**src/rtl/pulse_pkg.sv**
```systemverilog
// Shared definitions for the pulse-sequence generator and the pulse_capture receiver.
package pulse_pkg;

  localparam int unsigned CNT_W_DEF      = 32;
  localparam int unsigned TIMEOUT_DEF    = 400000;
  localparam int unsigned GLITCH_CYC_DEF = 3;

  typedef enum logic [2:0] {
    StIdle,
    StWaitLow,
    StWaitP1,
    StP1High,
    StGap,
    StP2High,
    StWaitNext,
    StDone
  } cap_state_t;

  // States during which the capture watchdog runs.
  function automatic logic cap_watched(input cap_state_t s);
    return (s != StIdle) && (s != StDone);
  endfunction

  // States during which the sequence period accumulates.
  function automatic logic cap_in_period(input cap_state_t s);
    return (s == StP1High) || (s == StGap) || (s == StP2High) || (s == StWaitNext);
  endfunction

endpackage

```
**src/rtl/pulse_sync_filter.sv**
```systemverilog
// Two-flop synchronizer for pulse_in with an optional glitch filter,
// compiled in by PULSE_CAPTURE_GLITCH_FILTER_EN.
module pulse_sync_filter #(
  parameter int unsigned GLITCH_CYC = 3
) (
  input  logic clk,
  input  logic rst_n,
  input  logic pulse_in,
  output logic pin
);

  if (GLITCH_CYC == 0) begin : g_bad_cfg
    $error("pulse_sync_filter: GLITCH_CYC must be at least 1");
  end

  logic s1_q, s2_q;

  always_ff @(posedge clk or negedge rst_n) begin
    if (!rst_n) begin
      s1_q <= 1'b0;
      s2_q <= 1'b0;
    end else begin
      s1_q <= pulse_in;
      s2_q <= s1_q;
    end
  end

`ifdef PULSE_CAPTURE_GLITCH_FILTER_EN
  localparam int unsigned FiltW = (GLITCH_CYC > 1) ? $clog2(GLITCH_CYC) : 1;
  localparam logic [FiltW-1:0] FiltLast = FiltW'(GLITCH_CYC - 1);

  logic             filt_q, filt_d;
  logic [FiltW-1:0] run_q, run_d;

  // run_q counts consecutive cycles the synchronized level differs from pin;
  // any return to the current level restarts the count.
  always_comb begin
    filt_d = filt_q;
    run_d  = '0;
    if (s2_q != filt_q) begin
      if (run_q == FiltLast) begin
        filt_d = s2_q;
      end else begin
        run_d = run_q + FiltW'(1);
      end
    end
  end

  always_ff @(posedge clk or negedge rst_n) begin
    if (!rst_n) begin
      filt_q <= 1'b0;
      run_q  <= '0;
    end else begin
      filt_q <= filt_d;
      run_q  <= run_d;
    end
  end

  assign pin = filt_q;
`else
  assign pin = s2_q;
`endif

endmodule

```
**src/rtl/pulse_capture.sv**
```systemverilog
// Measures pulse-1 width, gap, pulse-2 width and period of a two-pulse sequence.
// Optional input glitch filter: PULSE_CAPTURE_GLITCH_FILTER_EN.
module pulse_capture
  import pulse_pkg::*;
#(
  parameter int unsigned CNT_W      = CNT_W_DEF,
  parameter int unsigned TIMEOUT    = TIMEOUT_DEF,
  parameter int unsigned GLITCH_CYC = GLITCH_CYC_DEF
) (
  input  logic             clk,
  input  logic             rst_n,
  input  logic             pulse_in,
  input  logic             arm,
  output logic             busy,
  output logic             meas_valid,
  input  logic             meas_ready,
  output logic [CNT_W-1:0] width1,
  output logic [CNT_W-1:0] gap,
  output logic [CNT_W-1:0] width2,
  output logic [CNT_W-1:0] period,
  output logic             timeout_err
);

  localparam logic [CNT_W-1:0] CntOne  = CNT_W'(1);
  localparam logic [CNT_W-1:0] CntMax  = '1;
  localparam logic [CNT_W-1:0] WdLimit = CNT_W'(TIMEOUT);

  function automatic logic [CNT_W-1:0] sat_inc(input logic [CNT_W-1:0] v);
    return (v == CntMax) ? v : v + CntOne;
  endfunction

  logic pin, pin_q;
  logic rise, fall, wd_hit;

  cap_state_t       state_q, state_d;
  logic [CNT_W-1:0] w1_q, w1_d;
  logic [CNT_W-1:0] gap_q, gap_d;
  logic [CNT_W-1:0] w2_q, w2_d;
  logic [CNT_W-1:0] per_q, per_d;
  logic [CNT_W-1:0] wd_q, wd_d;
  logic             to_q, to_d;

  pulse_sync_filter #(
    .GLITCH_CYC(GLITCH_CYC)
  ) u_sync (
    .clk     (clk),
    .rst_n   (rst_n),
    .pulse_in(pulse_in),
    .pin     (pin)
  );

  assign rise   = pin & ~pin_q;
  assign fall   = ~pin & pin_q;
  assign wd_hit = (wd_q >= WdLimit);

  always_comb begin
    state_d = state_q;
    w1_d    = w1_q;
    gap_d   = gap_q;
    w2_d    = w2_q;
    per_d   = per_q;
    wd_d    = wd_q;
    to_d    = to_q;

    if (cap_watched(state_q)) begin
      wd_d = sat_inc(wd_q);
    end
    if (cap_in_period(state_q)) begin
      per_d = sat_inc(per_q);
    end

    unique case (state_q)
      StIdle: begin
        if (arm) begin
          state_d = StWaitLow;
          w1_d    = '0;
          gap_d   = '0;
          w2_d    = '0;
          per_d   = '0;
          wd_d    = '0;
          to_d    = 1'b0;
        end
      end
      StWaitLow: begin
        if (!pin) begin
          state_d = StWaitP1;
        end
      end
      StWaitP1: begin
        // The edge cycle itself is the first counted cycle of width1 and period.
        if (rise) begin
          state_d = StP1High;
          w1_d    = CntOne;
          per_d   = CntOne;
        end
      end
      StP1High: begin
        if (fall) begin
          state_d = StGap;
          gap_d   = CntOne;
        end else begin
          w1_d = sat_inc(w1_q);
        end
      end
      StGap: begin
        if (rise) begin
          state_d = StP2High;
          w2_d    = CntOne;
        end else begin
          gap_d = sat_inc(gap_q);
        end
      end
      StP2High: begin
        if (fall) begin
          state_d = StWaitNext;
        end else begin
          w2_d = sat_inc(w2_q);
        end
      end
      StWaitNext: begin
        if (rise) begin
          state_d = StDone;
          per_d   = per_q;
        end
      end
      StDone: begin
        if (meas_ready) begin
          if (arm) begin
            state_d = StWaitLow;
            w1_d    = '0;
            gap_d   = '0;
            w2_d    = '0;
            per_d   = '0;
            wd_d    = '0;
            to_d    = 1'b0;
          end else begin
            state_d = StIdle;
          end
        end
      end
      default: state_d = StIdle;
    endcase

    // Watchdog abort; a terminating edge in the same cycle still wins.
    if (cap_watched(state_q) && wd_hit && !((state_q == StWaitNext) && rise)) begin
      state_d = StDone;
      to_d    = 1'b1;
      per_d   = '0;
      unique case (state_q)
        StP1High: w1_d  = '0;
        StGap:    gap_d = '0;
        StP2High: w2_d  = '0;
        default:  ;
      endcase
    end
  end

  always_ff @(posedge clk or negedge rst_n) begin
    if (!rst_n) begin
      state_q <= StIdle;
      pin_q   <= 1'b0;
      w1_q    <= '0;
      gap_q   <= '0;
      w2_q    <= '0;
      per_q   <= '0;
      wd_q    <= '0;
      to_q    <= 1'b0;
    end else begin
      state_q <= state_d;
      pin_q   <= pin;
      w1_q    <= w1_d;
      gap_q   <= gap_d;
      w2_q    <= w2_d;
      per_q   <= per_d;
      wd_q    <= wd_d;
      to_q    <= to_d;
    end
  end

  assign busy        = (state_q != StIdle);
  assign meas_valid  = (state_q == StDone);
  assign width1      = w1_q;
  assign gap         = gap_q;
  assign width2      = w2_q;
  assign period      = per_q;
  assign timeout_err = to_q;

endmodule

```
**config.mk**
```make
export PLATFORM = ihp-sg13g2
export DESIGN_NAME = pulse_capture
export DESIGN_NICKNAME = d
export VERILOG_FILES = /design/src/rtl/pulse_pkg.sv /design/src/rtl/pulse_sync_filter.sv /design/src/rtl/pulse_capture.sv
export SDC_FILE = /design/constraint.sdc
export NUM_CORES = 1
export LEC_CHECK = 0
export BUFFER_PORTS_ARGS = -buffer_cell sg13g2_buf_1
export CORE_ASPECT_RATIO = 1.1
export CORE_UTILIZATION = 30
export CTS_BUF_LIST = sg13g2_buf_4
export CTS_CLUSTER_SIZE = 4
export DETAILED_ROUTE_END_ITERATION = 7
export PLACE_DENSITY = 0.55
export SKIP_CTS_REPAIR_TIMING = 1
export SLEW_MARGIN = 20
export SYNTH_ARGS = -nofsm -noshare
export SYNTH_HDL_FRONTEND = slang
export SYNTH_SLANG_ARGS = --single-unit
```
**constraint.sdc**
```tcl
create_clock -name clk -period 1.7 [get_ports clk]
set_input_delay 0.255 -clock clk [delete_from_list [all_inputs] [get_ports clk]]
set_output_delay 0.255 -clock clk [all_outputs]
set_load 0.005 [all_outputs]
```
Word level (Yosys, flattened, before mapping)
Cells that the tools add are included.
{"block": "op_classes", "add_sub_neg": 5, "mul": 0, "div": 0, "order_cmp": 1, "n_eq_ne": 22, "n_shift": 0, "muxes": 52, "n_bitwise": 4, "reduce_logical": 13}
{"cell": "$mux W32", "count": 32}
{"cell": "$pmux W32 S4", "count": 4}
{"cell": "$add A32 B1 Y32 const B", "count": 5}
{"cell": "$eq A32 B32 Y1 const B", "count": 5}
{"cell": "$pmux W32 S2", "count": 1}
{"cell": "$ge A32 B19 Y1 const B", "count": 1}
{"cell": "$mux W3", "count": 9}
{"cell": "$pmux W3 S8", "count": 1}
{"cell": "$ne A3 B2 Y1 const B", "count": 5}
{"cell": "$eq A3 B3 Y1 const B", "count": 4}
{"cell": "$ne A3 B3 Y1 const B", "count": 4}
{"cell": "$reduce_and A8 Y1", "count": 1}
{"cell": "$eq A3 B2 Y1 const B", "count": 2}
{"cell": "$reduce_bool A3 Y1", "count": 2}
{"cell": "$logic_and A1 B1 Y1", "count": 4}
{"cell": "$mux W1", "count": 4}
{"cell": "$eq A3 B1 Y1 const B", "count": 1}
{"cell": "$logic_not A3 Y1", "count": 1}
{"cell": "$logic_or A1 B1 Y1", "count": 3}
{"cell": "$ne A3 B1 Y1 const B", "count": 1}
{"cell": "$and A1 B1 Y1", "count": 2}
{"cell": "$not A1 Y1", "count": 2}
{"cell": "$pmux W1 S2", "count": 1}
{"cell": "$reduce_and A2 Y1", "count": 1}
{"cell": "$logic_not A1 Y1", "count": 1}
{"block": "word_totals", "reg_bits": 167, "latch_bits": 0, "ramBits": 0, "mem_bits_ro": 0, "inputBits": 5, "memories": 0}

Longest topological paths before layout
Gate-level depths: netlist of the first run.
{"block": "logic_depth", "depth_word": 9, "depth_mapped": 11, "depth_no_buf": 7}

Hierarchy
From an unflattened synthesis of the first run, not the netlist that was laid out.
{"block": "hier_totals", "hier_cells": 1370, "area_unflattened_um2": 19468.0}
{"module": "pulse_capture", "instances": 1, "cells_each": 1368, "area_each_um2": 19370.0, "seq_area_each_um2": 8083.2}
{"module": "pulse_sync_filter", "instances": 1, "cells_each": 2, "area_each_um2": 98.0, "seq_area_each_um2": 98.0}

Worst setup path after synthesis of the first run
Ideal clock, no wire load.
{"block": "synth_timing", "path_type": "reg2reg", "from": "register gap_q[12] (netlist: gap[12])", "to": "register gap_q[14] (netlist: gap[14])", "setup_ns": 0.139, "t_arrival_ns": 1.300, "required_ns": 1.561, "slack_ns": 0.261, "path_stages_with_launch": 11, "n_path_buf": 4, "path_cell_list": "dfrbpq_1 buf_1 and4_1 and3_1 buf_2 and3_1 buf_1 and2_1 buf_2 o21ai_1 a221oi_1"}
{"block": "synth_between", "elab_chain_len": 6}
{"item": "from (decl)", "line": "pulse_capture.sv:37", "source": "logic [CNT_W-1:0] gap_q, gap_d;"}
{"item": "from (signal assigned)", "line": "pulse_capture.sv:172", "source": "gap_q <= gap_d;"}
{"item": "$add A32 B1 Y32 or $eq A32 B32 Y1 (tied branches)", "line": "pulse_capture.sv:29", "source": "return (v == CntMax) ? v : v + CntOne;"}
{"item": "$mux W32 (*)", "line": "pulse_capture.sv:29"}
{"item": "$mux W32 (*)", "line": "pulse_capture.sv:106", "source": "if (rise) begin"}
{"item": "$pmux W32 S4 (*)", "line": "pulse_capture.sv:72", "source": "unique case (state_q)"}
{"item": "$mux W32", "line": "pulse_capture.sv:149", "source": "unique case (state_q)"}
{"item": "$mux W32 (*)", "line": "pulse_capture.sv:145", "source": "if (cap_watched(state_q) && wd_hit && !((state_q == StWaitNext) && rise)) begin"}
{"item": "via gap_d[14]", "line": "pulse_capture.sv:37"}
Mark *: on every way through the listed nets, which the timed path passes. The rest lies on a longest branch.
A chain may end at the register's enable or synchronous reset.

Worst setup path after layout of the first run
{"block": "layout_timing", "from": "register w1_q[3] (netlist: width1[3])", "to": "register w1_q[20] (netlist: width1[20])"}
{"block": "layout_between", "elab_chain_len": 6}
{"item": "from (decl)", "line": "pulse_capture.sv:36", "source": "logic [CNT_W-1:0] w1_q, w1_d;"}
{"item": "from (signal assigned)", "line": "pulse_capture.sv:171", "source": "w1_q <= w1_d;"}
{"item": "$add A32 B1 Y32 or $eq A32 B32 Y1 (tied branches)", "line": "pulse_capture.sv:29"}
{"item": "$mux W32 (*)", "line": "pulse_capture.sv:29"}
{"item": "$mux W32 (*)", "line": "pulse_capture.sv:98", "source": "if (fall) begin"}
{"item": "$pmux W32 S4 (*)", "line": "pulse_capture.sv:72"}
{"item": "$mux W32", "line": "pulse_capture.sv:149"}
{"item": "$mux W32 (*)", "line": "pulse_capture.sv:145"}
{"item": "via w1_d[20]", "line": "pulse_capture.sv:36"}
Marked as above.

==> results of run 1 <==
[critical path, stage by stage, from the launching register on]
cell and delay [ns]:
dfrbpq_1 0.24, nand4_1 0.24, nor4_2 0.22, buf_2 0.17, buf_1 0.13, and2_1 0.12
and4_1 0.19, o21ai_1 0.07, a21oi_1 0.09
[cell usage after synthesis (22+ instances only)]
cell type  instances
dfrbpq_1         167
o21ai_1          161
a21oi_1          158
buf_1            102
nand2_1           99
nor2_1            85
inv_1             70
nand3_1           65
nand4_1           64
nor3_1            60
buf_2             34
a22oi_1           32
a21o_1            31
and2_1            30
and4_1            27
and3_1            24
nand2b_1          23
a221oi_1          22
nor4_1            22
[per-layer routing]
layer   vias to the layer above  routed length (microns)
Metal3                      288                    21680
Metal1                     5598                        -
Metal4                        8                     1426
Metal5                        -                       28
Metal2                     5305                    24510
[sequential cells by signal, indices dropped and copies added, names as in the netlist]
name / cells
gap: 32
period: 32
wd_q: 32
width1: 32
width2: 32
state_q: 3
pin_q: 1
timeout_err: 1
u_sync.pin: 1
u_sync.s1_q: 1
[cell families after synthesis]
kind of cell / Yosys count / synth area share
and+or+nand+nor: 561 / 0.2747
AOI/OAI and AO/OA: 404 / 0.2040
buffers and inverters: 213 / 0.07901
DFF: 167 / 0.4221
muxes: 16 / 0.01498
xor gates and xnor gates: 7 / 0.005242
[worst max path at each step]
stage / from / end / slack [ns] / cells past startpoint
CTS: state_q[0] / gap[28] / -0.04 / 9
global placement: state_q[0] / gap[28] / 0.05 / 9
global route: state_q[2] / width1[15] / 0.003 / 9
detailed placement: state_q[0] / gap[26] / -0.008 / 9
finish: width1[3] / width1[20] / 0.1 / 8
floorplan: gap[12] / gap[14] / 0.26 / 10
[metrics by stage]
step | instances | hold WS, ns | TNS, ns | setup slack, ns
3_3_place_gp | 1591 | 0.2126 | 0 | 0.04831
2_1_floorplan | 1368 | 0.1836 | 0 | 0.2607
5_1_grt | 1661 | 0.2171 | 0 | 0.003282
6_report | 1661 | 0.2315 | 0 | 0.09823
3_5_place_dp | 1591 | 0.2106 | -0.02314 | -0.007961
4_1_cts | 1647 | -0.07831 | -0.2087 | -0.04251
[power by group]
part           total [mW]  switching (mW)  internal, mW
clock                2.13            1.06          1.07
combinational        3.22            1.99          1.22
sequential           5.71           0.121          5.59
total                11.1            3.18          7.88
[final cells by class]
class	instances	area share
Clock inverter	7	0.001724
Multi-Input combinational cell	988	0.4400
Inverter	70	0.01724
Clock buffer	49	0.03218
Sequential cell	167	0.3701
Timing Repair Buffer	380	0.1388
==> impl_metrics.ini, run 1 <==
[cells_and_area]
seq_area_sq_mm = 0.008181
fin_area_sq_mm = 0.02210
layout-drive-gt1-share = 0.07586
fill_cells = 4272
nets = 1661
finalCoreUtilization = 0.3453
n_antenna_cell = 0
area_delta_synth_final_pct = 14.04
final_common_cell = buf_1
layout_common_cells = buf_1 (330), dfrbpq_1 (167), o21ai_1 (161)
multi_input_area_sq_mm = 0.009725

[power]
leakage_nw = 2685
power_mw = 11.06
ir_drop_v = 0.01595
powerDensity_mw_per_mm2 = 500.2

[outcome]
violations = fanout limit
status = complete, but fails checks

[run]
maxCapViolations = 0

[sta]
finalSetupViolations = 0
period_needed_ns = 1.602
fin_skew_ns = 0.01842
fin_crit_sh = 0.9422
drv_fanout = 1
rsz0062_at_grt = false
slew_headroom = 0.8540
worst_pin_slew_ns = 0.3660
max_freq_ghz = 0.6243
slew_violations = 0
hold_viol = 0

[logic_synthesis]
yosys-top-cells-area = dfrbpq_1 (42%), o21ai_1 (7.5%), a21oi_1 (7.4%)
ys_seq_elements = 167
synth_fp_nets = 1373
yosys_warnings = 1
synth.avg_cell_area_sq_um = 14.17
synth-main-ff-cell = dfrbpq_1
synth_top_cell_by_area = dfrbpq_1
synthCells = 1368
synth.distinct_cells = 33
netlist_area_sq_mm = 0.01938
synth_top_cell_area_share = 0.4221
synth_seq_area_share = 0.4221

[critical_path]
critPathMaxFanout = 8
crit_path_end_kind = flip-flop
cp.required_ns = 1.97
startpoint_type = flip-flop
worst_r2r_endpoint = width1[20]
r2r_setup_slack_ns = 0.1
cp.arrival_ns = 1.87
ff2ff_path_depth = 8
r2r_start = width1[3]
critPathKind = flip-flop to flip-flop

[place]
placed_area_sq_mm = 0.02114
place.gp.congestion = 0.5106
dpl.hpwl_mm = 36.83
io_buffers = 135

[route]
wl_per_cell_microns = 28.68
drtIter0Drc = 699
vias_per_cell = 6.742
drc = 0
drt-total-wl_mm = 47.64
firstDrtPassIters = 5
dr_total_vias = 11200
ant_nets = 0

[die]
coreArea_sq_mm = 0.06401
nWellTaps = 0
initial_core_util = 0.3028
die_h_microns = 301.6
core.rowCount = 70
fp.dieArea_sq_mm = 0.08365
die_w_microns = 277.4
io-pin-count = 136

[grt]
grtUsagemetal3 = 0.1196
antenna_found_initial = 0
grt_max_degree = 17
gr-max-usage-layer = Metal2
metal2_usage = 0.1816
grt_pass1_wl_mm = 73.50
metal4_usage = 0.001351
grt_overflow = 0
grt_pass1_vias = 10880
grt.total_usage = 0.07407

[hold_path]
hold_depth = 0
min_to = u_sync.pin
hp-start = u_sync.s1_q
hold_class = flip-flop to flip-flop

[clocking]
clock_path_buffers = 3
cts.sink_count = 167
cts_tree = done
clk_pin_slew_ns = 0.05
numCtsBuffers = 49
clk_latency_ns = 0.41
htree_levels = 5
root_buffer = buf_4
Power figures use the tool's default switching activity.
==> run 2, diff against run 1 <==
--- a/config.mk
+++ b/config.mk
@@ -16,4 +16,5 @@
 export SLEW_MARGIN = 20
 export SYNTH_ARGS = -nofsm -noshare
 export SYNTH_HDL_FRONTEND = slang
+export SYNTH_HIERARCHICAL = 1
 export SYNTH_SLANG_ARGS = --single-unit
==> run 2 against run 1 <==
  * Maximum frequency hardly changed
  * Largest cell class unchanged
  * Die area increased by 0.39%
  * The run still ends with fanout limit unresolved
  * Hold slack lost 0.046 ns
  * Via count shrank 1.4%
  * Highest routed layer unchanged
  * Combinational power about the same
  * Critical path depth up 1
==> impl_metrics.ini, run 2 <==
[place]
placedCellCount = 1593
placed_area_sq_mm = 0.02113
post-place-ws_ns = 0.02769
dpl.hpwl_mm = 38.21
io_buffers = 135
place.gp.congestion = 0.5119

[outcome]
violations = fanout limit
status = complete, but fails checks

[cells_and_area]
fin_area_sq_mm = 0.02204
layout-drive-gt1-share = 0.07267
final_common_cell = buf_1
fin_cells = 1665
layout_common_cells = buf_1 (332), a21oi_1 (171), dfrbpq_1 (166)
finalCoreUtilization = 0.3436
nets = 1665
area_delta_synth_final_pct = 13.21
n_antenna_cell = 0

[critical_path]
critical-path-max-stage-delay_ns = 0.25
cp.arrival_ns = 1.87
crit_start = state_q[0]
cp_cell_sequence = and2_1 -> xnor2_1 -> buf_8 -> buf_1 -> nand4_1 -> buf_1 -> nor4_1 -> a21oi_1 -> a21oi_1
crit_path_end_kind = flip-flop
critPathKind = flip-flop to flip-flop
r2r_start = state_q[0]
startpoint_type = flip-flop
path_delay_family = buffers and inverters
critical_path_buf_inv_count = 3
critPathMaxFanout = 7
cp.required_ns = 1.97
critPathSlowestCell = dfrbpq_1

[logic_synthesis]
synth.top_cells.by_count = a21oi_1 (171), dfrbpq_1 (167), o21ai_1 (159)
synth_fp_nets = 1375
synth.avg_cell_area_sq_um = 14.21
yosys_warnings = 4
synthCells = 1370
netlist_area_sq_mm = 0.01947
synth_top_cell_area_share = 0.4202
synth-main-ff-cell = dfrbpq_1
ys_seq_elements = 167
synth_top_cell_by_area = dfrbpq_1
synth.most_common_cell = a21oi_1
yosys-top-cells-area = dfrbpq_1 (42%), a21oi_1 (8.0%), o21ai_1 (7.4%)
synth_seq_area_share = 0.4202
synth.distinct_cells = 35

[grt]
grt_pass1_vias = 10900
antenna_found_initial = 0
grt.total_usage = 0.07597
grt_overflow = 0
grt_max_degree = 17
grt_pass1_wl_mm = 75.01

[die]
die_h_microns = 302.2
coreArea_sq_mm = 0.06414
nWellTaps = 0
fp.dieArea_sq_mm = 0.08397
io-pin-count = 136
initial_core_util = 0.3035
core.rowCount = 70
die_w_microns = 277.9

[power]
ir_drop_v = 0.02935
powerDensity_mw_per_mm2 = 507.7
power_mw = 11.19
leakage_nw = 2689

[route]
wl_metal4_mm = 1.408
vias_per_cell = 6.629
drt-total-wl_mm = 49.08
ant_nets = 0
dr_total_vias = 11040
wl_per_cell_microns = 29.48
drtIter0Drc = 648
firstDrtPassIters = 4
drc = 0
metal3WireLength_mm = 21.69
wl_metal2_mm = 25.92

[clocking]
htree_levels = 5
root_buffer = buf_4
numCtsBuffers = 49
clock_path_buffers = 3
clk_pin_slew_ns = 0.05
cts.sink_count = 167
cts_tree = done
clk_latency_ns = 0.41

[hold_path]
hold_class = primary input to flip-flop
hp-start = meas_ready

[sta]
finalSetupViolations = 0
fin_tns_setup_ns = 0
hold_viol = 0
fin_skew_ns = 0.01294
slew_violations = 0
setup_ws_ns = 0.09763
max_freq_ghz = 0.6241
drv_fanout = 1
slew_headroom = 0.8291
whs_ns = 0.1860
fin_crit_sh = 0.9426
worst_pin_slew_ns = 0.4285
period_needed_ns = 1.602

[run]
maxCapViolations = 0
## run 2: changes by cell type after synthesis, sizes merged, moves of 5 or more
| cell | previous run | this run |
|---|---|---|
| a21o | 31 | 20 |
| a21oi | 158 | 171 |
| a22oi | 32 | 14 |
| inv | 70 | 62 |
| mux2 | 16 | 24 |
| nand2 | 101 | 106 |
| nand3 | 65 | 77 |
| nor2 | 88 | 96 |
| nor2b | 16 | 23 |
## run 2: worst register-to-register path: stages (launching register included)
cell and delay, ns:
dfrbpq_1 0.25, and2_1 0.15, xnor2_1 0.17, buf_8 0.13, buf_1 0.17, nand4_1 0.14, buf_1 0.16, nor4_1 0.14
a21oi_1 0.10, a21oi_1 0.07
## run 2: kinds of logic after synthesis
group | synth area share
and+or+nand+nor | 0.2801
DFF | 0.4202
xor gates and xnor gates | 0.004474
AOI/OAI and AO/OA | 0.1910
muxes | 0.02237
buffers and inverters | 0.08183
## run 2: path summary, 6_finish.rpt
path / to / slack, ns / cells past startpoint
min in group asynchronous: width2[28] / 0.29 / 1
worst min-delay path: state_q[2] / 0.19 / 3
worst max-delay path: period[30] / 0.1 / 9
worst min register to register: u_sync/pin / 0.23 / 0
worst max register to register: period[30] / 0.1 / 9
max in group asynchronous: wd_q[4] / 0.93 / 3
## run 2: per-layer routing
layer | global-route usage | part of all wire | vias up
Metal5 | 0 | 0.0011 | -
Metal3 | 0.1208 | 0.44 | 265
Metal1 | - | - | 5583
Metal2 | 0.1893 | 0.53 | 5183
Metal4 | 0.0007246 | 0.029 | 6
## run 2: final cells by class
class	count	area, sq um
Sequential cell	167	8183
Clock inverter	7	38.10
Inverter	62	341.1
Fill cell	4299	42100
Timing Repair Buffer	382	3048
Multi-Input combinational cell	998	9718
Clock buffer	49	711.2
## run 2: where the power goes
group | internal (mW) | switching (mW) | total [mW]
Sequential | 5.69 | 0.200 | 5.89
Clock | 1.07 | 1.04 | 2.11
Combinational | 1.15 | 2.03 | 3.19
